This design was run with modified .lib files in place of the original ASAP7 PDK's. Gate delays, capacitances and power were changed (see the excerpt below), so these are not the results of the original ASAP7. The PDK's .lef, .gds and wire RC files are unchanged.

===== src/rtl/alu_divmod_decomp_pkg.sv =====
// Shared types and default widths for the ALU divide/modulo decomposition block.
package alu_pkg;

    typedef enum logic [1:0] {
        IDLE,
        CALC,
        SIGN,
        DONE
    } state_t;

    localparam int NW_DEF = 8;
    localparam int DW_DEF = 4;
    localparam int CNT_W  = $clog2(NW_DEF);

    // Iteration counter must still be one bit wide for degenerate widths.
    function automatic int cnt_width(input int n);
        return (n > 2) ? $clog2(n) : 1;
    endfunction

endpackage


===== src/rtl/alu_divmod_decomp_if.sv =====
// Request/response bundle for alu_divmod_decomp: valid/ready on both the operand and result sides.
interface alu_divmod_decomp_if
    import alu_pkg::*;
#(
    parameter int NW = NW_DEF,
    parameter int DW = DW_DEF
) ();

    logic          in_valid;
    logic          in_ready;
    logic [NW-1:0] num;
    logic [DW-1:0] div;
    logic          out_valid;
    logic          out_ready;
    logic [NW-1:0] quot;
    logic [DW:0]   rem;
    logic          dz;
    logic          fits;

    modport master (
        output in_valid, num, div, out_ready,
        input  in_ready, out_valid, quot, rem, dz, fits
    );

    modport slave (
        input  in_valid, num, div, out_ready,
        output in_ready, out_valid, quot, rem, dz, fits
    );

endinterface


===== src/rtl/alu_divmod_decomp_step.sv =====
// One restoring-division step: shift in a dividend bit, subtract the divisor when it fits.
module alu_divmod_step
    import alu_pkg::*;
#(
    parameter int DW = DW_DEF
) (
    input  logic [DW:0]   prem,
    input  logic          nbit,
    input  logic [DW-1:0] dvs,
    output logic [DW:0]   prem_nxt,
    output logic          qbit
);

    localparam int RW = DW + 1;

    logic [DW+1:0] sh;
    logic [DW+1:0] dvs_ext;

    assign sh       = {prem, nbit};
    assign dvs_ext  = {2'b00, dvs};
    assign qbit     = (sh >= dvs_ext);
    // The partial remainder stays below the divisor, so the top bit of the difference is always zero.
    assign prem_nxt = RW'(sh - (qbit ? dvs_ext : '0));

endmodule


===== src/rtl/alu_divmod_decomp.sv =====
// Signed-by-unsigned sequential divider recovering B (quot) and A (rem) from OUT = A + B*C.
// Optional ALU_DIVMOD_FIT_CHECK_EN: registers whether quot/rem both fit in DW-bit signed; otherwise fits=0.
module alu_divmod_decomp
    import alu_pkg::*;
#(
    parameter int NW = NW_DEF,
    parameter int DW = DW_DEF
) (
    input  logic                clk,
    input  logic                rst,
    alu_divmod_decomp_if.slave  bus
);

    localparam int CW = cnt_width(NW);

    state_t        state, state_nxt;
    logic [NW-1:0] mag;
    logic [DW-1:0] dvs;
    logic          neg;
    logic [DW:0]   prem;
    logic [CW-1:0] cnt;
    logic [NW-1:0] quot_r;
    logic [DW:0]   rem_r;
    logic          dz_r;

    logic [DW:0]   prem_nxt;
    logic          qbit;
    logic [NW-1:0] num_abs;
    logic [NW-1:0] quot_s;
    logic [DW:0]   rem_s;

    alu_divmod_step #(.DW(DW)) u_step (
        .prem     (prem),
        .nbit     (mag[NW-1]),
        .dvs      (dvs),
        .prem_nxt (prem_nxt),
        .qbit     (qbit)
    );

    // |-2^(NW-1)| wraps to the same bit pattern, which reads correctly as an unsigned magnitude.
    assign num_abs = bus.num[NW-1] ? -bus.num : bus.num;
    assign quot_s  = neg ? -mag  : mag;
    assign rem_s   = neg ? -prem : prem;

    always_ff @(posedge clk) begin
        if (rst) state <= IDLE;
        else     state <= state_nxt;
    end

    always_comb begin
        state_nxt     = state;
        bus.in_ready  = 1'b0;
        bus.out_valid = 1'b0;
        case (state)
            IDLE: begin
                bus.in_ready = 1'b1;
                if (bus.in_valid) state_nxt = (bus.div == '0) ? DONE : CALC;
            end
            CALC: if (cnt == '0) state_nxt = SIGN;
            SIGN: state_nxt = DONE;
            DONE: begin
                bus.out_valid = 1'b1;
                if (bus.out_ready) state_nxt = IDLE;
            end
            default: state_nxt = IDLE;
        endcase
    end

    // The dividend register doubles as the quotient: bits leave at the top, quotient bits enter at the bottom.
    always_ff @(posedge clk) begin
        if (rst) begin
            mag    <= '0;
            dvs    <= '0;
            neg    <= 1'b0;
            prem   <= '0;
            cnt    <= '0;
            quot_r <= '0;
            rem_r  <= '0;
            dz_r   <= 1'b0;
        end else begin
            case (state)
                IDLE: if (bus.in_valid) begin
                    mag    <= num_abs;
                    dvs    <= bus.div;
                    neg    <= bus.num[NW-1];
                    prem   <= '0;
                    cnt    <= CW'(NW - 1);
                    quot_r <= '0;
                    rem_r  <= '0;
                    dz_r   <= (bus.div == '0);
                end
                CALC: begin
                    prem <= prem_nxt;
                    mag  <= {mag[NW-2:0], qbit};
                    cnt  <= cnt - CW'(1);
                end
                SIGN: begin
                    quot_r <= quot_s;
                    rem_r  <= rem_s;
                end
                default: ;
            endcase
        end
    end

    assign bus.quot = quot_r;
    assign bus.rem  = rem_r;
    assign bus.dz   = dz_r;

`ifdef ALU_DIVMOD_FIT_CHECK_EN
    localparam int FMAX = (1 << (DW - 1)) - 1;
    localparam int FMIN = -(1 << (DW - 1));

    logic signed [NW-1:0] qs;
    logic signed [DW:0]   rs;
    logic                 fits_s;
    logic                 fits_r;

    assign qs     = quot_s;
    assign rs     = rem_s;
    assign fits_s = (int'(qs) >= FMIN) && (int'(qs) <= FMAX) &&
                    (int'(rs) >= FMIN) && (int'(rs) <= FMAX);

    always_ff @(posedge clk) begin
        if (rst)                               fits_r <= 1'b0;
        else if (state == IDLE && bus.in_valid) fits_r <= 1'b0;
        else if (state == SIGN)                 fits_r <= fits_s;
    end

    assign bus.fits = fits_r;
`else
    assign bus.fits = 1'b0;
`endif

endmodule


===== src/flat_wrapper.sv =====
// flat-port wrapper written by rule: the top's interface ports become plain ports
module alu_divmod_decomp_flat import alu_pkg::*;
#(
    parameter int NW = NW_DEF,
    parameter int DW = DW_DEF
)
  (clk, rst, bus_in_valid, bus_num, bus_div, bus_out_ready, bus_in_ready, bus_out_valid, bus_quot, bus_rem, bus_dz, bus_fits);
  alu_divmod_decomp_if #(.NW(NW), .DW(DW)) bus_i ();
  input  logic clk;
  input  logic rst;
  input wire logic [$bits(bus_i.in_valid)-1:0] bus_in_valid;
  input wire logic [$bits(bus_i.num)-1:0] bus_num;
  input wire logic [$bits(bus_i.div)-1:0] bus_div;
  input wire logic [$bits(bus_i.out_ready)-1:0] bus_out_ready;
  output wire logic [$bits(bus_i.in_ready)-1:0] bus_in_ready;
  output wire logic [$bits(bus_i.out_valid)-1:0] bus_out_valid;
  output wire logic [$bits(bus_i.quot)-1:0] bus_quot;
  output wire logic [$bits(bus_i.rem)-1:0] bus_rem;
  output wire logic [$bits(bus_i.dz)-1:0] bus_dz;
  output wire logic [$bits(bus_i.fits)-1:0] bus_fits;
  assign bus_i.in_valid = bus_in_valid;
  assign bus_i.num = bus_num;
  assign bus_i.div = bus_div;
  assign bus_i.out_ready = bus_out_ready;
  assign bus_in_ready = bus_i.in_ready;
  assign bus_out_valid = bus_i.out_valid;
  assign bus_quot = bus_i.quot;
  assign bus_rem = bus_i.rem;
  assign bus_dz = bus_i.dz;
  assign bus_fits = bus_i.fits;
  alu_divmod_decomp #(.NW(NW), .DW(DW)) u_core (.clk(clk), .rst(rst), .bus(bus_i));
endmodule

===== config.mk =====
export PLATFORM = asap7
export DESIGN_NAME = alu_divmod_decomp_flat
export DESIGN_NICKNAME = d
export VERILOG_FILES = /design/src/rtl/alu_divmod_decomp_pkg.sv /design/src/rtl/alu_divmod_decomp_if.sv /design/src/rtl/alu_divmod_decomp_step.sv /design/src/rtl/alu_divmod_decomp.sv /design/src/flat_wrapper.sv
export SDC_FILE = /design/constraint.sdc
export NUM_CORES = 1
export LEC_CHECK = 0
export BUFFER_PORTS_ARGS = -buffer_cell BUFx2_ASAP7_75t_R
export CELL_PAD_IN_SITES_DETAIL_PLACEMENT = 1
export CELL_PAD_IN_SITES_GLOBAL_PLACEMENT = 2
export CORE_UTILIZATION = 38
export CORNER = WC
export DETAILED_ROUTE_END_ITERATION = 8
export GPL_ROUTABILITY_DRIVEN = 0
export PLACE_DENSITY = 0.78
export SYNTH_ARGS = -nofsm -noshare
export SYNTH_HDL_FRONTEND = slang
export SYNTH_SLANG_ARGS = --single-unit
export WC_NLDM_LIB_FILES = /design/modified/asap7sc7p5t_AO_RVT_SS_nldm_211120.lib /design/modified/asap7sc7p5t_INVBUF_RVT_SS_nldm_220122.lib /design/modified/asap7sc7p5t_OA_RVT_SS_nldm_211120.lib /design/modified/asap7sc7p5t_SIMPLE_RVT_SS_nldm_211120.lib /design/modified/asap7sc7p5t_SEQ_RVT_SS_nldm_220123.lib

===== constraint.sdc =====
# times in ps, capacitances in fF
create_clock -name clk -period 540 [get_ports clk]
set_input_delay 54 -clock clk [delete_from_list [all_inputs] [get_ports clk]]
set_output_delay 54 -clock clk [all_outputs]
set_load 1 [all_outputs]

===== asap7_excerpts/config.mk =====
# From asap7/config.mk (excerpt)
# The design's config.mk overrides what is set with ?=.
export DONT_USE_CELLS          = *x1p*_ASAP7* *xp*_ASAP7*
export DONT_USE_CELLS          += SDF* ICG*
export PLACE_DENSITY ?= 0.60
export MIN_ROUTING_LAYER       ?= M2
export MIN_CLK_ROUTING_LAYER   ?= M4
export MAX_ROUTING_LAYER       ?= M7

===== asap7_excerpts/tech.lef =====
# From asap7/lef/asap7_tech_1x_201209.lef (excerpt)
LAYER M2
  TYPE ROUTING ;
  DIRECTION HORIZONTAL ;
  WIDTH 0.018 ;
  PITCH 0.045 0.036 ;
END M2
LAYER M3
  TYPE ROUTING ;
  DIRECTION VERTICAL ;
  PITCH 0.036 ;
  WIDTH 0.018 ;
END M3
LAYER M4
  TYPE ROUTING ;
  DIRECTION HORIZONTAL ;
  PITCH 0.048 ;
  WIDTH 0.024 ;
END M4
LAYER M5
  TYPE ROUTING ;
  DIRECTION VERTICAL ;
  PITCH 0.048 ;
  WIDTH 0.024 ;
END M5
LAYER M6
  TYPE ROUTING ;
  DIRECTION HORIZONTAL ;
  PITCH 0.064 ;
  WIDTH 0.032 ;
END M6
LAYER M7
  TYPE ROUTING ;
  DIRECTION VERTICAL ;
  PITCH 0.064 ;
  WIDTH 0.032 ;
  TYPE ROUTING ;
  DIRECTION VERTICAL ;
END M7
# From asap7/lef/asap7sc7p5t_28_R_1x_220121a.lef (excerpt)
SITE asap7sc7p5t
  CLASS CORE ;
  SIZE 0.054 BY 0.270 ;
END asap7sc7p5t

===== asap7_excerpts/setRC.tcl =====
# From asap7/setRC.tcl (excerpt)
# kohm/um and fF/um, for estimates until the routed wires are extracted.
set_layer_rc -layer M2 -resistance 4.62311E-02 -capacitance 1.84542E-01
set_layer_rc -layer M3 -resistance 3.63251E-02 -capacitance 1.53955E-01
set_layer_rc -layer M4 -resistance 2.03083E-02 -capacitance 1.89434E-01
set_layer_rc -layer M5 -resistance 1.93005E-02 -capacitance 1.71593E-01
set_layer_rc -layer M6 -resistance 1.18619E-02 -capacitance 1.76146E-01
set_layer_rc -layer M7 -resistance 1.25311E-02 -capacitance 1.47030E-01
set_wire_rc -signal -resistance 3.23151E-02 -capacitance 1.73323E-01
set_wire_rc -clock -resistance 5.13971E-02 -capacitance 1.44549E-01

===== asap7_excerpts/modified/cells.lib =====
/* Modified .lib (not the original ASAP7 values) */
/* Excerpt of the modified library that the flow read. Cells: for some kinds of gate, the type with
   the most instances after synthesis of run 1. It also covers part of the worst setup path after
   layout of run 1. Delay tables are given for some arcs of that path, cut to the rows and columns
   near its slews and loads. Where several tables fit an arc's edges, the slowest sets its delay;
   tables that set no delay on this path are left out. The other tables are samples, cut to their
   first index points. All files have the units and conditions of the first. Everything else is left
   out. */
/* /design/modified/asap7sc7p5t_AO_RVT_SS_nldm_211120.lib (modified) */
library (asap7sc7p5t_AO_RVT_SS_nldm_211120) {
  delay_model : table_lookup;
  capacitive_load_unit (1,ff);
  leakage_power_unit : "1pW";
  time_unit : "1ps";
  voltage_unit : "1V";
  nom_voltage : 0.63;
  lu_table_template (delay_template_7x7_x1) {
    variable_1 : input_net_transition;
    variable_2 : total_output_net_capacitance;
  }
  cell (AO21x1_ASAP7_75t_R) {
    area : 0.08748;
    leakage_power () {
      value : 2169.98;
    }
    pin (Y) {
      direction : output;
      function : "(A1 * A2) + (B)";
    }
    pin (A1) {
      direction : input;
      capacitance : 0.586537;
      rise_capacitance : 0.586537;
      fall_capacitance : 0.578048;
    }
    pin (A2) {
      direction : input;
      capacitance : 0.602207;
      rise_capacitance : 0.601936;
      fall_capacitance : 0.602207;
    }
    pin (B) {
      direction : input;
      capacitance : 0.603221;
      rise_capacitance : 0.598889;
      fall_capacitance : 0.603221;
    }
  }
  cell (AO32x1_ASAP7_75t_R) {
    area : 0.11664;
    pin (Y) {
      direction : output;
      function : "(A1 * A2 * A3) + (B1 * B2)";
      timing () {
        related_pin : "B2";
        timing_sense : positive_unate;
        timing_type : combinational;
        when : "(A1 * A2 * !A3 * B1)";
        cell_fall (delay_template_7x7_x1) {
          index_1 ("5, 10, 20");
          index_2 ("0.72, 1.44");
          values ( \
            "24.4714, 27.4932", \
            "25.3354, 28.2988", \
            "26.8434, 29.8686" \
          );
        }
      }
    }
    pin (A1) {
      direction : input;
      capacitance : 0.532355;
      rise_capacitance : 0.529081;
      fall_capacitance : 0.532355;
    }
    pin (A2) {
      direction : input;
      capacitance : 0.436454;
      rise_capacitance : 0.436454;
      fall_capacitance : 0.433396;
    }
    pin (A3) {
      direction : input;
      capacitance : 0.491516;
      rise_capacitance : 0.491516;
      fall_capacitance : 0.487161;
    }
    pin (B1) {
      direction : input;
      capacitance : 0.473547;
      rise_capacitance : 0.473547;
      fall_capacitance : 0.473279;
    }
    pin (B2) {
      direction : input;
      capacitance : 0.425327;
      rise_capacitance : 0.425327;
      fall_capacitance : 0.420551;
    }
  }
}
/* /design/modified/asap7sc7p5t_INVBUF_RVT_SS_nldm_220122.lib (modified) */
library (asap7sc7p5t_INVBUF_RVT_SS_nldm_211120) {
  lu_table_template (delay_template_7x7_x1) {
    variable_1 : input_net_transition;
    variable_2 : total_output_net_capacitance;
  }
  cell (BUFx2_ASAP7_75t_R) {
    area : 0.0729;
    leakage_power () {
      value : 2508.25;
    }
    pin (Y) {
      direction : output;
      function : "A";
      timing () {
        related_pin : "A";
        timing_sense : positive_unate;
        timing_type : combinational;
        cell_rise (delay_template_7x7_x1) {
          index_1 ("5, 10");
          index_2 ("1.44, 2.88, 5.76");
          values ( \
            "14.4002, 17.5258, 23.2256", \
            "15.5195, 18.6591, 24.3002" \
          );
        }
      }
    }
    pin (A) {
      direction : input;
      capacitance : 0.63819;
      rise_capacitance : 0.63819;
      fall_capacitance : 0.638033;
    }
  }
  cell (INVx1_ASAP7_75t_R) {
    area : 0.04374;
    leakage_power () {
      value : 940.52;
    }
    pin (Y) {
      direction : output;
      function : "!A";
      timing () {
        related_pin : "A";
        timing_sense : negative_unate;
        timing_type : combinational;
        cell_rise (delay_template_7x7_x1) {
          index_1 ("5, 10, 20");
          index_2 ("0.72, 1.44");
          values ( \
            "5.06738, 7.45788", \
            "5.96981, 8.3768", \
            "7.7571, 10.2147" \
          );
        }
      }
    }
    pin (A) {
      direction : input;
      capacitance : 0.74082;
      rise_capacitance : 0.74082;
      fall_capacitance : 0.739983;
    }
  }
}
/* /design/modified/asap7sc7p5t_OA_RVT_SS_nldm_211120.lib (modified) */
library (asap7sc7p5t_OA_RVT_SS_nldm_211120) {
  lu_table_template (delay_template_7x7_x1) {
    variable_1 : input_net_transition;
    variable_2 : total_output_net_capacitance;
  }
  power_lut_template (power_template_7x7_x1) {
    variable_1 : input_transition_time;
    variable_2 : total_output_net_capacitance;
  }
  cell (OA211x2_ASAP7_75t_R) {
    area : 0.11664;
    pin (Y) {
      direction : output;
      function : "(A1 * B * C) + (A2 * B * C)";
      timing () {
        related_pin : "A1";
        timing_sense : positive_unate;
        timing_type : combinational;
        cell_fall (delay_template_7x7_x1) {
          index_1 ("20, 40, 80, 160");
          index_2 ("1.44, 2.88");
          values ( \
            "32.9024, 36.7439", \
            "35.8382, 39.6828", \
            "41.5585, 45.4399", \
            "50.2257, 54.3547" \
          );
        }
      }
    }
    pin (A1) {
      direction : input;
      capacitance : 0.429892;
      rise_capacitance : 0.427551;
      fall_capacitance : 0.429892;
    }
    pin (A2) {
      direction : input;
      capacitance : 0.457333;
      rise_capacitance : 0.457333;
      fall_capacitance : 0.456905;
    }
    pin (B) {
      direction : input;
      capacitance : 0.346695;
      rise_capacitance : 0.346695;
      fall_capacitance : 0.341938;
    }
    pin (C) {
      direction : input;
      capacitance : 0.356398;
      rise_capacitance : 0.356398;
      fall_capacitance : 0.349856;
    }
  }
  cell (OAI21x1_ASAP7_75t_R) {
    area : 0.11664;
    pin (Y) {
      direction : output;
      function : "(!A1 * !A2) + (!B)";
      timing () {
        related_pin : "A1";
        timing_sense : negative_unate;
        timing_type : combinational;
        cell_fall (delay_template_7x7_x1) {
          index_1 ("20, 40");
          index_2 ("2.88, 5.76");
          values ( \
            "15.3452, 23.3269", \
            "18.5297, 26.6848" \
          );
        }
      }
    }
    pin (A1) {
      direction : input;
      capacitance : 0.976828;
      rise_capacitance : 0.976828;
      fall_capacitance : 0.967556;
    }
    pin (A2) {
      direction : input;
      capacitance : 0.830649;
      rise_capacitance : 0.830649;
      fall_capacitance : 0.828874;
    }
    pin (B) {
      direction : input;
      capacitance : 1.10918;
      rise_capacitance : 1.10831;
      fall_capacitance : 1.10918;
    }
  }
  cell (OAI22x1_ASAP7_75t_R) {
    area : 0.1458;
    leakage_power () {
      value : 3252.33;
    }
    pin (Y) {
      direction : output;
      function : "(!A1 * !A2) + (!B1 * !B2)";
      internal_power () {
        related_pin : "B2";
        when : "(!A1 * A2 * !B1)";
        rise_power (power_template_7x7_x1) {
          index_1 ("5, 10, 20");
          index_2 ("0.72, 1.44, 2.88");
          values ( \
            "0.231187, 0.23192, 0.232573", \
            "0.228368, 0.228743, 0.230332", \
            "0.226011, 0.225213, 0.22786" \
          );
        }
      }
    }
    pin (A1) {
      direction : input;
      capacitance : 0.937054;
      rise_capacitance : 0.929573;
      fall_capacitance : 0.937054;
    }
    pin (A2) {
      direction : input;
      capacitance : 1.06855;
      rise_capacitance : 1.06855;
      fall_capacitance : 1.06664;
    }
    pin (B1) {
      direction : input;
      capacitance : 0.855165;
      rise_capacitance : 0.855165;
      fall_capacitance : 0.852783;
    }
    pin (B2) {
      direction : input;
      capacitance : 0.986546;
      rise_capacitance : 0.986546;
      fall_capacitance : 0.976059;
    }
  }
}
/* /design/modified/asap7sc7p5t_SIMPLE_RVT_SS_nldm_211120.lib (modified) */
library (asap7sc7p5t_SIMPLE_RVT_SS_nldm_211120) {
  lu_table_template (delay_template_7x7_x1) {
    variable_1 : input_net_transition;
    variable_2 : total_output_net_capacitance;
  }
  power_lut_template (power_template_7x7_x1) {
    variable_1 : input_transition_time;
    variable_2 : total_output_net_capacitance;
  }
  cell (AND2x2_ASAP7_75t_R) {
    area : 0.08748;
    leakage_power () {
      value : 2936;
    }
    pin (Y) {
      direction : output;
      function : "(A * B)";
      timing () {
        related_pin : "A";
        timing_sense : positive_unate;
        timing_type : combinational;
        cell_rise (delay_template_7x7_x1) {
          index_1 ("5, 10");
          index_2 ("1.44, 2.88");
          values ( \
            "18.1322, 21.7679", \
            "19.046, 22.6799" \
          );
        }
      }
    }
    pin (A) {
      direction : input;
      capacitance : 0.460921;
      rise_capacitance : 0.460921;
      fall_capacitance : 0.450269;
    }
    pin (B) {
      direction : input;
      capacitance : 0.5051;
      rise_capacitance : 0.504585;
      fall_capacitance : 0.5051;
    }
  }
  cell (FAx1_ASAP7_75t_R) {
    area : 0.20412;
    leakage_power () {
      value : 5317.03;
    }
    pin (CON) {
      direction : output;
      function : "(!A * !B) + (!A * !CI) + (!B * !CI)";
      timing () {
        related_pin : "A";
        timing_sense : negative_unate;
        timing_type : combinational;
        when : "(B * !CI)";
        cell_rise (delay_template_7x7_x1) {
          index_1 ("5, 10, 20");
          index_2 ("1.44, 2.88, 5.76");
          values ( \
            "34.4783, 51.0511, 84.1252", \
            "36.0297, 52.6422, 85.7254", \
            "38.7547, 55.3516, 88.4778" \
          );
        }
      }
    }
    pin (SN) {
      direction : output;
      function : "(A * B * !CI) + (A * !B * CI) + (!A * B * CI) + (!A * !B * !CI)";
    }
    pin (A) {
      direction : input;
      capacitance : 2.06815;
      rise_capacitance : 2.06815;
      fall_capacitance : 2.06409;
    }
    pin (B) {
      direction : input;
      capacitance : 2.26292;
      rise_capacitance : 2.26166;
      fall_capacitance : 2.26292;
    }
    pin (CI) {
      direction : input;
      capacitance : 1.7172;
      rise_capacitance : 1.71154;
      fall_capacitance : 1.7172;
    }
  }
  cell (NAND2x1_ASAP7_75t_R) {
    area : 0.08748;
    leakage_power () {
      value : 1540.05;
    }
    pin (Y) {
      direction : output;
      function : "(!A) + (!B)";
      timing () {
        related_pin : "A";
        timing_sense : negative_unate;
        timing_type : combinational;
        cell_rise (delay_template_7x7_x1) {
          index_1 ("5, 10, 20");
          index_2 ("0.72, 1.44, 2.88");
          values ( \
            "11.6241, 15.3099, 22.5263", \
            "12.9009, 16.6184, 23.8647", \
            "15.6481, 19.343, 26.5896" \
          );
        }
      }
    }
    pin (A) {
      direction : input;
      capacitance : 1.00814;
      rise_capacitance : 1.00814;
      fall_capacitance : 0.972738;
    }
    pin (B) {
      direction : input;
      capacitance : 1.00764;
      rise_capacitance : 1.00754;
      fall_capacitance : 1.00764;
    }
  }
  cell (NOR2x1_ASAP7_75t_R) {
    area : 0.08748;
    leakage_power () {
      value : 1771.81;
    }
    pin (Y) {
      direction : output;
      function : "(!A * !B)";
      timing () {
        related_pin : "A";
        timing_sense : negative_unate;
        timing_type : combinational;
        cell_rise (delay_template_7x7_x1) {
          index_1 ("5, 10, 20");
          index_2 ("0.72, 1.44");
          values ( \
            "11.853, 15.8056", \
            "13.2403, 17.2222", \
            "15.6419, 19.6535" \
          );
        }
      }
    }
    pin (A) {
      direction : input;
      capacitance : 0.883793;
      rise_capacitance : 0.858306;
      fall_capacitance : 0.883793;
    }
    pin (B) {
      direction : input;
      capacitance : 0.898315;
      rise_capacitance : 0.898315;
      fall_capacitance : 0.896695;
    }
  }
  cell (OR2x2_ASAP7_75t_R) {
    area : 0.08748;
    leakage_power () {
      value : 3393.5;
    }
    pin (Y) {
      direction : output;
      function : "(A) + (B)";
      timing () {
        related_pin : "B";
        timing_sense : positive_unate;
        timing_type : combinational;
        cell_fall (delay_template_7x7_x1) {
          index_1 ("20, 40, 80");
          index_2 ("1.44, 2.88");
          values ( \
            "34.5275, 39.186", \
            "40.0822, 44.7039", \
            "48.8889, 53.7175" \
          );
        }
      }
    }
    pin (A) {
      direction : input;
      capacitance : 0.629135;
      rise_capacitance : 0.617975;
      fall_capacitance : 0.629135;
    }
    pin (B) {
      direction : input;
      capacitance : 0.647472;
      rise_capacitance : 0.647472;
      fall_capacitance : 0.646134;
    }
  }
  cell (TIELOx1_ASAP7_75t_R) {
    area : 0.04374;
    leakage_power () {
      value : 3.21763;
    }
    pin (L) {
      direction : output;
      function : "0";
    }
  }
  cell (XNOR2x2_ASAP7_75t_R) {
    area : 0.16038;
    leakage_power () {
      value : 4854.34;
    }
    pin (Y) {
      direction : output;
      function : "(A * B) + (!A * !B)";
      timing () {
        related_pin : "B";
        timing_sense : negative_unate;
        timing_type : combinational;
        when : "!A";
        cell_rise (delay_template_7x7_x1) {
          index_1 ("20, 40, 80, 160");
          index_2 ("1.44, 2.88");
          values ( \
            "40.2316, 44.7289", \
            "45.0686, 49.5735", \
            "51.7827, 56.2749", \
            "60.8107, 65.3359" \
          );
        }
      }
      internal_power () {
        related_pin : "B";
        when : "!A";
        rise_power (power_template_7x7_x1) {
          index_1 ("5, 10");
          index_2 ("1.44, 2.88, 5.76");
          values ( \
            "0.326406, 0.331063, 0.335571", \
            "0.323419, 0.327978, 0.332504" \
          );
        }
      }
    }
    pin (A) {
      direction : input;
      capacitance : 0.875125;
      rise_capacitance : 0.874336;
      fall_capacitance : 0.875125;
    }
    pin (B) {
      direction : input;
      capacitance : 0.833027;
      rise_capacitance : 0.833027;
      fall_capacitance : 0.750439;
    }
  }
}
/* /design/modified/asap7sc7p5t_SEQ_RVT_SS_nldm_220123.lib (modified) */
library (asap7sc7p5t_SEQ_RVT_SS_nldm_220123) {
  lu_table_template (delay_template_7x7) {
    variable_1 : input_net_transition;
    variable_2 : total_output_net_capacitance;
  }
  power_lut_template (passive_power_template_7x1) {
    variable_1 : input_transition_time;
  }
  cell (DFFHQNx1_ASAP7_75t_R) {
    area : 0.2916;
    leakage_power () {
      value : 6044.62;
    }
    pin (QN) {
      direction : output;
      function : "IQN";
      timing () {
        related_pin : "CLK";
        timing_sense : non_unate;
        timing_type : rising_edge;
        cell_fall (delay_template_7x7) {
          index_1 ("20, 40");
          index_2 ("1.44, 2.88, 5.76, 11.52");
          values ( \
            "69.4503, 80.4387, 96.4429, 122.6", \
            "75.1855, 86.1764, 102.183, 128.387" \
          );
        }
      }
    }
    pin (CLK) {
      direction : input;
      capacitance : 0.491302;
      rise_capacitance : 0.491224;
      fall_capacitance : 0.491302;
      internal_power () {
        when : "(!D * !QN)";
        fall_power (passive_power_template_7x1) {
          index_1 ("5, 10");
          values ( \
            "0.410685, 0.408771" \
          );
        }
      }
    }
    pin (D) {
      direction : input;
      capacitance : 0.577199;
      rise_capacitance : 0.577199;
      fall_capacitance : 0.570523;
    }
    ff (IQN,IQNN) {
      clocked_on : "CLK";
      next_state : "!D";
    }
  }
}

(results with the modified .lib)
The excerpt's cells in the synthesized netlist of run 1:

Instances and area
* DFFHQNx1: count 37, area of all instances 10.789 µm²
* INVx1: count 36, area of all instances 1.575 µm²
* XNOR2x2: count 18, area of all instances 2.887 µm²
* BUFx2: count 18, area of all instances 1.312 µm²
* OAI22x1: count 17, area of all instances 2.479 µm²
* AND2x2: count 16, area of all instances 1.400 µm²
* OA211x2: count 13, area of all instances 1.516 µm²
* AO21x1: count 11, area of all instances 0.962 µm²
* NAND2x1: count 8, area of all instances 0.700 µm²
* NOR2x1: count 8, area of all instances 0.700 µm²
* OR2x2: count 8, area of all instances 0.700 µm²
* AO32x1: count 4, area of all instances 0.467 µm²
* FAx1: count 2, area of all instances 0.408 µm²
* OAI21x1: count 2, area of all instances 0.233 µm²
* TIELOx1: count 1, area of all instances 0.044 µm²
* types not in the excerpt (15): count 52, area of all instances 5.905 µm²
* total: count 251, area of all instances 32.076 µm²

Cell delays on the worst setup path of the routed design of run 1:

Loads are pin plus wire capacitance. Wire resistance can move a delay away from a plain table lookup.

* kind: reg2reg
* clock arrival at the launching flip-flop: 47.2 ps

Arcs
* DFFHQNx1: pins CLK->QN, edge in and out rise->fall, wire delay to the input 0.0 ps, input transition 35.7 ps, fanout 7, load 5.72 fF, cell delay 100.5 ps
* OA211x2: pins A1->Y, edge in and out fall->fall, wire delay to the input 0.4 ps, input transition 69.8 ps, fanout 1, load 0.97 fF, cell delay 38.8 ps
* AOI221x1: pins C->Y, edge in and out fall->rise, wire delay to the input 0.1 ps, input transition 13.6 ps, fanout 3, load 2.22 fF, cell delay 20.1 ps
* OAI21x1: pins A1->Y, edge in and out rise->fall, wire delay to the input 0.1 ps, input transition 39.2 ps, fanout 5, load 4.27 fF, cell delay 22.2 ps
* OR2x2: pins B->Y, edge in and out fall->fall, wire delay to the input 0.1 ps, input transition 31.7 ps, fanout 1, load 2.13 fF, cell delay 39.9 ps
* FAx1: pins A->CON, edge in and out fall->rise, wire delay to the input 0.1 ps, input transition 18.9 ps, fanout 4, load 4.89 fF, cell delay 78.2 ps
* FAx1: pins B->CON, edge in and out rise->fall, wire delay to the input 0.1 ps, input transition 151.8 ps, fanout 1, load 0.80 fF, cell delay 53.0 ps
* XNOR2x2: pins B->Y, edge in and out fall->rise, wire delay to the input 0.0 ps, input transition 56.6 ps, fanout 1, load 0.88 fF, cell delay 46.1 ps
* XNOR2x2: pins B->Y, edge in and out rise->fall, wire delay to the input 0.1 ps, input transition 14.6 ps, fanout 1, load 0.53 fF, cell delay 43.7 ps
* AO32x1: pins B2->Y, edge in and out fall->fall, wire delay to the input 0.0 ps, input transition 12.2 ps, fanout 1, load 0.75 fF, cell delay 25.8 ps

* arrival time: 516.7 ps
* data required time: 589.3 ps
* slack: 72.6 ps

(results with the modified .lib)
==> results of run 1 <==
## per-layer routing
layer / GRT usage [%] / up-vias / routed length (um)
M1: - / 889 / -
M2: 14.7 / 1139 / 268
M3: 11.2 / 82 / 269
M4: 2.34 / 17 / 42
M5: 2.02 / 0 / 17
M6: 0 / 0 / 0
M7: 0 / - / 0
## path summary, 6_finish.rpt
check,from,to,depth (start not counted)
setup / recovery,u_core.prem[0],u_core.prem[3],9
hold / removal,rst,u_core.bus.dz,2
setup reg to reg,u_core.prem[0],u_core.prem[3],9
hold reg to reg,u_core.bus.rem[4],u_core.bus.rem[4],1
## power by group through the flow
| stage | Sequential, mW | Clock (mW) | Combinational, mW |
|---|---|---|---|
| 2_1_floorplan | 0.0765 | 0 | 0.0573 |
| 3_3_place_gp | 0.0793 | 0 | 0.0617 |
| 3_5_place_dp | 0.0794 | 0 | 0.0621 |
| 4_1_cts | 0.0771 | 0.0400 | 0.0623 |
| 5_1_grt | 0.0777 | 0.0420 | 0.0654 |
| 6_report | 0.0770 | 0.0392 | 0.0619 |
## area by class of cell
cell class	instances	area [um2]
multi-input combinational	158	18.3
fill	534	45.4
tie	1	0.0437
clock buffer	7	0.802
sequential	37	10.8
inverter	36	1.57
clock inverter	1	0.0729
tap	66	1.92
timing repair buffer	34	2.48
## cells by family (layout without fill, tap and decap cells)
group                    Yosys count  in the layout  synth area share, %
XOR/XNOR                          20             20                 10.0
AO/OA/AOI/OAI                     72             72                 27.6
AND/OR/NAND/NOR                   63             63                 17.6
buffers and inverters             55             78                 9.27
other                              1              1                0.136
flip-flops                        37             37                 33.6
adder cells (fa/ha/maj)            3              3                 1.68
## cell usage in the layout, fill, tap and decap left out, types with 2 or more instances in the layout
cell	Yosys	final
AO21x1	11	11
NAND2x1	8	8
AO221x1	3	3
XNOR2x2	18	18
XOR2x2	2	2
OR3x1	8	8
FAx1	2	2
NOR2x1	8	8
INVx1	36	36
AOI211x1	3	3
OR4x1	3	3
OAI22x1	17	17
OA22x2	3	3
OA211x2	13	13
DFFHQNx1	37	37
AND4x1	2	2
AND3x1	9	9
OR2x2	8	8
AND2x2	16	16
OAI21x1	2	2
AO32x1	4	4
AOI21x1	2	2
BUFx2	18	39
OA21x2	12	12
## state kept, by name (all words and copies together) (netlist names)
name             flops
u_core.bus.dz        1
u_core.bus.quot      8
u_core.cnt           3
u_core.neg           1
u_core.mag           8
u_core.prem          5
u_core.dvs           4
u_core.bus.rem       5
u_core.state         2
## synth_stat cells, types with 2 or more instances
library cell	count	area share, %
NAND2x1	8	2.2
AND3x1	9	2.5
NOR2x1	8	2.2
OR2x2	8	2.2
BUFx2	18	4.1
OA211x2	13	4.7
OR4x1	3	0.95
OA22x2	3	1.4
DFFHQNx1	37	34
AND2x2	16	4.4
AOI211x1	3	1.6
XOR2x2	2	1.0
AND4x1	2	0.64
OAI21x1	2	0.73
INVx1	36	4.9
FAx1	2	1.3
AO32x1	4	1.5
AO21x1	11	3.0
XNOR2x2	18	9.0
OR3x1	8	2.2
OAI22x1	17	7.7
AOI21x1	2	0.73
AO221x1	3	1.4
OA21x2	12	3.8
## worst reg2reg max path: stages, from the launching register on
cell and delay [ps]:
DFFHQNx1 101, OA211x2 39, AOI221x1 20, OAI21x1 22, OR2x2 40, FAx1 78
FAx1 53, XNOR2x2 46, XNOR2x2 44, AO32x1 26
## stage by stage
stage               hold slack [ps]  worst slack, ps  utilization [%]  cells
floorplan                      58.5             91.0                -    251
global placement               60.8             82.3             43.1    332
detailed placement             61.4             75.6             43.1    332
CTS                            25.7             73.3             44.2    340
global route                   23.6             57.0             44.2    340
finish                         26.4             72.6             44.2    340
==> out/metrics.csv, run 1 <==
metric,value,unit
clock_path_buffers,2,
fmax,2.14,GHz
nets,291,
hold_violations,0,
p_leak,656,nW
cts_max_level,2,
postCtsResizedCells,0,
netlist_area,32.1,um2
slew_headroom,52.6,%
avgSynthCellArea,0.128,um2
fin_crit_sh,86.5,%
pin_count,33,
diodes,0,
wire_per_inst,1.76,um
drive_above_1_share,42.0,%
die_h,11.2,um
dr_total_vias,2127,
place_area,35.1,um2
async_reset_ff_share,0,%
numCtsBuffers,5,
place.port_buffers,31,
critical_path_class,reg -> reg,
required,589,ps
rsz0062_at_grt,no,
die_width,11.2,um
crit_buf_inv,0,
finClkSkew,5.55,ps
p_clk_share,22.0,%
synth_nets,269,
tightest_slew,152,ps
post-route-min-period,467,ps
start_kind,register,
pwr-share-seq,43.2,%
grt_max_degree,28,
grt_usage,6.19,%
switching_power,68.1,uW
clock_latency,49,ps
grt_pass1_wl,988,um
synth-seq-cells,37,
initial_core_util,39.4,%
rows,33,
final_area,36.0,um2
ant_nets,0,
synth_cell_types,30,
p_int,109,uW
finalPower,178,uW
tritoncts,done,
setup_viol,0,
clockRootBuffer,BUFx2,
first_global_vias,2071,
via_per_inst,6.26,
path_max_fanout,7,
cts_setup_buffers,0,
yosys_warnings,1,
dp_hpwl,454,um
max_cap_violations,0,
outcome,completed,
r2r_setup_slack,73,ps
synthFlopType,DFFHQNx1,
yosysSeqAreaShare,33.6,%
pwr-share-comb,34.8,%
path_clk_slew,38,ps
dr.pass1.iters,4,
critical_path_arrival,517,ps
synthToLayoutAreaGrowth,12.1,%
slew_viol_final,0,
hp-class,in -> reg,
wirelength,599,um
gr-total-overflow,0,
ctsHoldBuffers,0,
worstSetupEndpointType,register,
power.density,4950,nW/um2
slowest_delay,101,ps
setup_tns,0,ps
fp.dieArea,125,um2
core_area,81.3,um2
drt_iter0_markers,55,
cp_top_family,adder cells,
path_cells,OA211x2 > AOI221x1 > OAI21x1 > OR2x2 > FAx1 > FAx1 > XNOR2x2 > XNOR2x2 > AO32x1,
switching_share,38.2,%
drcViolationCount,0,
slowest_stage,DFFHQNx1,
max-vdd-ir-drop,0.00126,V
cts.sinks,37,
syn_inst,251,
Power figures use the tool's default switching activity.
==> run 2, diff against run 1 <==
- CORE_ASPECT_RATIO: unset -> 1.1
- SLEW_MARGIN: unset -> 20
(results with the modified .lib)
==> run 2 against run 1 <==
  * Clock-buffer cell count up 1
  * Combinational power about the same
  * Cell count up 0.88%
  * Clock skew down 0.64 ps
==> out/metrics.csv, run 2 (synthesized netlist as in run 1, its figures left out) <==
metric,value,unit
setup_viol,0,
rr_endpoint,u_core.prem[3],
diodes,0,
fmax,2.14,GHz
dr.pass1.iters,2,
rsz0062_at_grt,no,
final_area,35.7,um2
path_max_fanout,5,
max-vdd-ir-drop,0.00118,V
final_cell_mix,"41 x BUFx2, 37 x DFFHQNx1, 36 x INVx1",
setup_tns,0,ps
worst_slack,72.8,ps
critical_path_class,reg -> reg,
slew_viol_final,0,
clock_path_buffers,2,
core_area,82.2,um2
pin_count,33,
initial_core_util,39.0,%
cts_max_level,2,
ctsHoldBuffers,0,
drive_above_1_share,41.8,%
gr-total-overflow,0,
die_h,11.6,um
path_clk_slew,34,ps
clock_latency,47,ps
drcViolationCount,0,
place.port_buffers,31,
postCtsResizedCells,0,
crit_path_end,u_core.prem[3],
cts_setup_buffers,0,
cts.sinks,37,
place_area,35.1,um2
grt_max_degree,28,
placed_cells,335,
final_common_cell,BUFx2,
busiest_layer,M2,
pre_cts_slack,73.6,ps
first_global_vias,2167,
fp.dieArea,125,um2
max_cap_violations,0,
die_width,10.8,um
hp-class,in -> reg,
critical_path_arrival,511,ps
slowest_stage,DFFHQNx1,
dr_total_vias,2158,
drt_iter0_markers,49,
outcome,completed,
grt_pass1_wl,991,um
post-route-min-period,467,ps
slowest_delay,92,ps
path_cells,OA211x2 > AOI221x1 > OAI21x1 > OR2x2 > FAx1 > FAx1 > XNOR2x2 > XNOR2x2 > AO32x1,
global_route.usage.m3,12.5,%
final_cells,343,
r2r_setup_slack,73,ps
tritoncts,done,
rows,35,
wire_per_inst,1.76,um
ff2ff_path_depth,9,
hold_violations,0,
startpoint,u_core.mag[7],
wirelength,603,um
grtUsagem2,13.7,%
numCtsBuffers,5,
synthToLayoutAreaGrowth,11.3,%
fin_crit_sh,86.5,%
p_leak,644,nW
grt_use_m4,2.12,%
slew_headroom,53.2,%
clockRootBuffer,BUFx2,
via_per_inst,6.29,
ant_nets,0,
power.density,4750,nW/um2
filler_cell_count,554,
grt_usage,6.20,%
cp_top_family,adder cells,
tightest_slew,150,ps
crit_buf_inv,0,
finClkSkew,4.91,ps
worstSetupEndpointType,register,
dp_hpwl,466,um
start_kind,register,
nets,290,
crit_cells,9,
required,584,ps
r2r-start,u_core.mag[7],
-- run 2: cell count changes in the layout (fill, tap and decap cells not counted) --
cell,delta
BUFx2,+2
BUFx12f,-1
INVx3,-1
BUFx8,-1
-- run 2: worst min path at each step --
stage	startpoint	endpoint	slack [ps]	depth (start not counted)
after floorplan	u_core.bus.quot[5]	u_core.bus.quot[5]	58	1
final	rst	u_core.bus.dz	30	2
after global placement	u_core.bus.quot[6]	u_core.bus.quot[6]	60	1
after CTS	bus_div[2]	u_core.dvs[2]	29	2
after detailed placement	u_core.bus.rem[4]	u_core.bus.rem[4]	61	1
after global routing	bus_div[2]	u_core.dvs[2]	28	2
-- run 2: cell type report --
class / count / area [um2] / share of cell area [%]
inverters: 36 / 1.57 / 4.41
flip-flops and latches: 37 / 10.8 / 30.2
repair buffers: 33 / 2.41 / 6.74
multi-input cells: 158 / 18.3 / 51.2
well taps: 70 / 2.04 / 5.72
tie cells: 1 / 0.0437 / 0.122
clock buffers: 8 / 0.583 / 1.63
-- run 2: metrics by stage --
| step | hold WS, ps | power [mW] | utilization (%) |
|---|---|---|---|
| after global routing | 28.4 | 0.176 | 43.5 |
| after CTS | 29.0 | 0.171 | 43.5 |
| after global placement | 60.3 | 0.141 | 42.8 |
| after floorplan | 58.5 | 0.134 | - |
| after detailed placement | 60.6 | 0.141 | 42.8 |
| final | 30.1 | 0.170 | 43.5 |
-- run 2: worst register-to-register path, stage by stage, from the launching register on --
cell      delay (ps)
DFFHQNx1          92
OA211x2           45
AOI221x1          20
OAI21x1           23
OR2x2             41
FAx1              77
FAx1              53
XNOR2x2           46
XNOR2x2           44
AO32x1            25
-- run 2: report_power, final --
group	leakage (nW)	switching, mW	internal [mW]	total [mW]
sequential	189	0.00920	0.0677	0.0771
combinational	445	0.0341	0.0274	0.0620
clock	10.0	0.0223	0.00819	0.0305
total	644	0.0656	0.103	0.170
-- run 2: layer usage --
metal | wire [um] | vias to the layer above
M6 | 0 | 0
M7 | 0 | -
M5 | 22 | 0
M1 | - | 887
M4 | 44 | 19
M3 | 293 | 76
M2 | 243 | 1176
==> run 3, diff against run 2 <==
- clock period: 540 -> 515 ps (I/O delays scaled with it)
(results with the modified .lib)
==> run 3 against run 2 <==
  * Clock-buffer cell count shrank 3
  * Total power grew 5.6%
  * Cell count grew 0.58%
  * Final area grew 0.37%
  * Via count grew 1.9%
  * Global-route usage is essentially flat
  * Clock power grew 9.2%
  * Non-clock buffer count grew 2
  * Clock skew shrank 0.34 ps
  * Die area is the same
  * Register-to-register slack lost 24 ps
  * Fmax grew 0.16%
  * Critical endpoint unchanged
  * Highest routed layer unchanged
==> out/metrics.csv, run 3 (synthesized netlist as in run 1, its figures left out) <==
metric,value,unit
p_int,107,uW
tightest_slew,155,ps
final_common_cell,BUFx2,
critical_path_class,reg -> reg,
critical_path_arrival,502,ps
via_per_inst,6.38,
setup_tns,0,ps
whs,23.9,ps
cts.sinks,37,
post-route-min-period,466,ps
clockRootBuffer,BUFx2,
outcome,completed,
drcViolationCount,0,
hold_violations,0,
fmax,2.14,GHz
wire_per_inst,1.75,um
nets,292,
placed_cells,337,
finClkSkew,4.57,ps
r2r_setup_slack,49,ps
numCtsBuffers,5,
grt_usage,6.19,%
worstSetupEndpointType,register,
power.density,5000,nW/um2
diodes,0,
cts_setup_buffers,0,
grt_max_degree,28,
pwr-share-comb,36.5,%
dp_hpwl,459,um
p_clk_share,18.6,%
synthToLayoutAreaGrowth,11.7,%
hp-class,in -> reg,
rows,35,
drt_iter0_markers,48,
first_global_vias,2175,
tritoncts,done,
fin_util,43.6,%
core_area,82.2,um2
place.port_buffers,31,
drive_above_1_share,42.2,%
rsz0062_at_grt,no,
path_clk_slew,38,ps
wirelength,603,um
pin_count,33,
gr-total-overflow,0,
final_cells,345,
filler_cell_count,550,
initial_core_util,39.0,%
clock_path_buffers,2,
p_leak,648,nW
slew_viol_final,0,
ctsHoldBuffers,0,
ant_nets,0,
final_cell_mix,"40 x BUFx2, 37 x DFFHQNx1, 36 x INVx1",
postCtsResizedCells,0,
pwr-share-seq,44.9,%
max-vdd-ir-drop,0.00109,V
die_h,11.6,um
path_max_fanout,5,
start_kind,register,
switching_share,40.1,%
grt_pass1_wl,988,um
die_width,10.8,um
dr_total_vias,2200,
required,551,ps
clock_latency,49,ps
multi_input_area,18.3,um2
finalPower,179,uW
cts_max_level,2,
dr.pass1.iters,4,
seqCellArea,10.8,um2
switching_power,71.8,uW
max_cap_violations,0,
setup_viol,0,
fin_crit_sh,90.6,%
slew_headroom,51.5,%
fp.dieArea,125,um2
run 3: worst paths after layout:
check,startpoint,endpoint,depth (start not counted)
worst min register to register,u_core.bus.rem[4],u_core.bus.rem[4],1
worst min-delay path,rst,u_core.mag[0],2
worst max-delay path,u_core.prem[3],u_core.prem[3],9
worst max register to register,u_core.prem[3],u_core.prem[3],9
run 3: final cells by class:
cell class              count  area share [%]
inverters                  36            4.39
repair buffers             35            7.12
clock inverters             3           0.570
clock buffers               5            1.02
tie cells                   1           0.122
multi-input cells         158            51.0
well taps                  70            5.70
flip-flops and latches     37            30.1
run 3: metal layers:
layer  part of all wire, %  GRT usage (%)  vias up  wire, um
M7                       0              0        -         0
M6                       0              0        0         0
M5                     4.1           2.30        0        25
M4                     7.0           2.22       23        42
M3                      49           12.4       82       294
M2                      40           13.3     1204       241
M1                       -              -      891         -
run 3: power groups by stage:
stage	clock network [mW]	registers [mW]	logic, mW
2_1_floorplan	0	0.0802	0.0600
3_3_place_gp	0	0.0830	0.0650
3_5_place_dp	0	0.0831	0.0653
4_1_cts	0.0340	0.0806	0.0656
5_1_grt	0.0359	0.0812	0.0690
6_report	0.0333	0.0805	0.0653
run 3: metrics by stage:
| step | setup WS [ps] | area [um2] |
|---|---|---|
| 2_1_floorplan | 66.0 | 32.1 |
| 3_3_place_gp | 59.7 | 35.3 |
| 3_5_place_dp | 48.8 | 35.3 |
| 4_1_cts | 50.1 | 35.8 |
| 5_1_grt | 32.7 | 35.8 |
| 6_report | 48.6 | 35.8 |
run 3: critical path: stages, from the launching register on:
cell and delay, ps:
DFFHQNx1 91, NAND2x1 21, OR3x1 51, OA211x2 40
NAND2x1 22, FAx1 63, FAx1 55, XNOR2x2 56
XNOR2x2 36, AO32x1 20
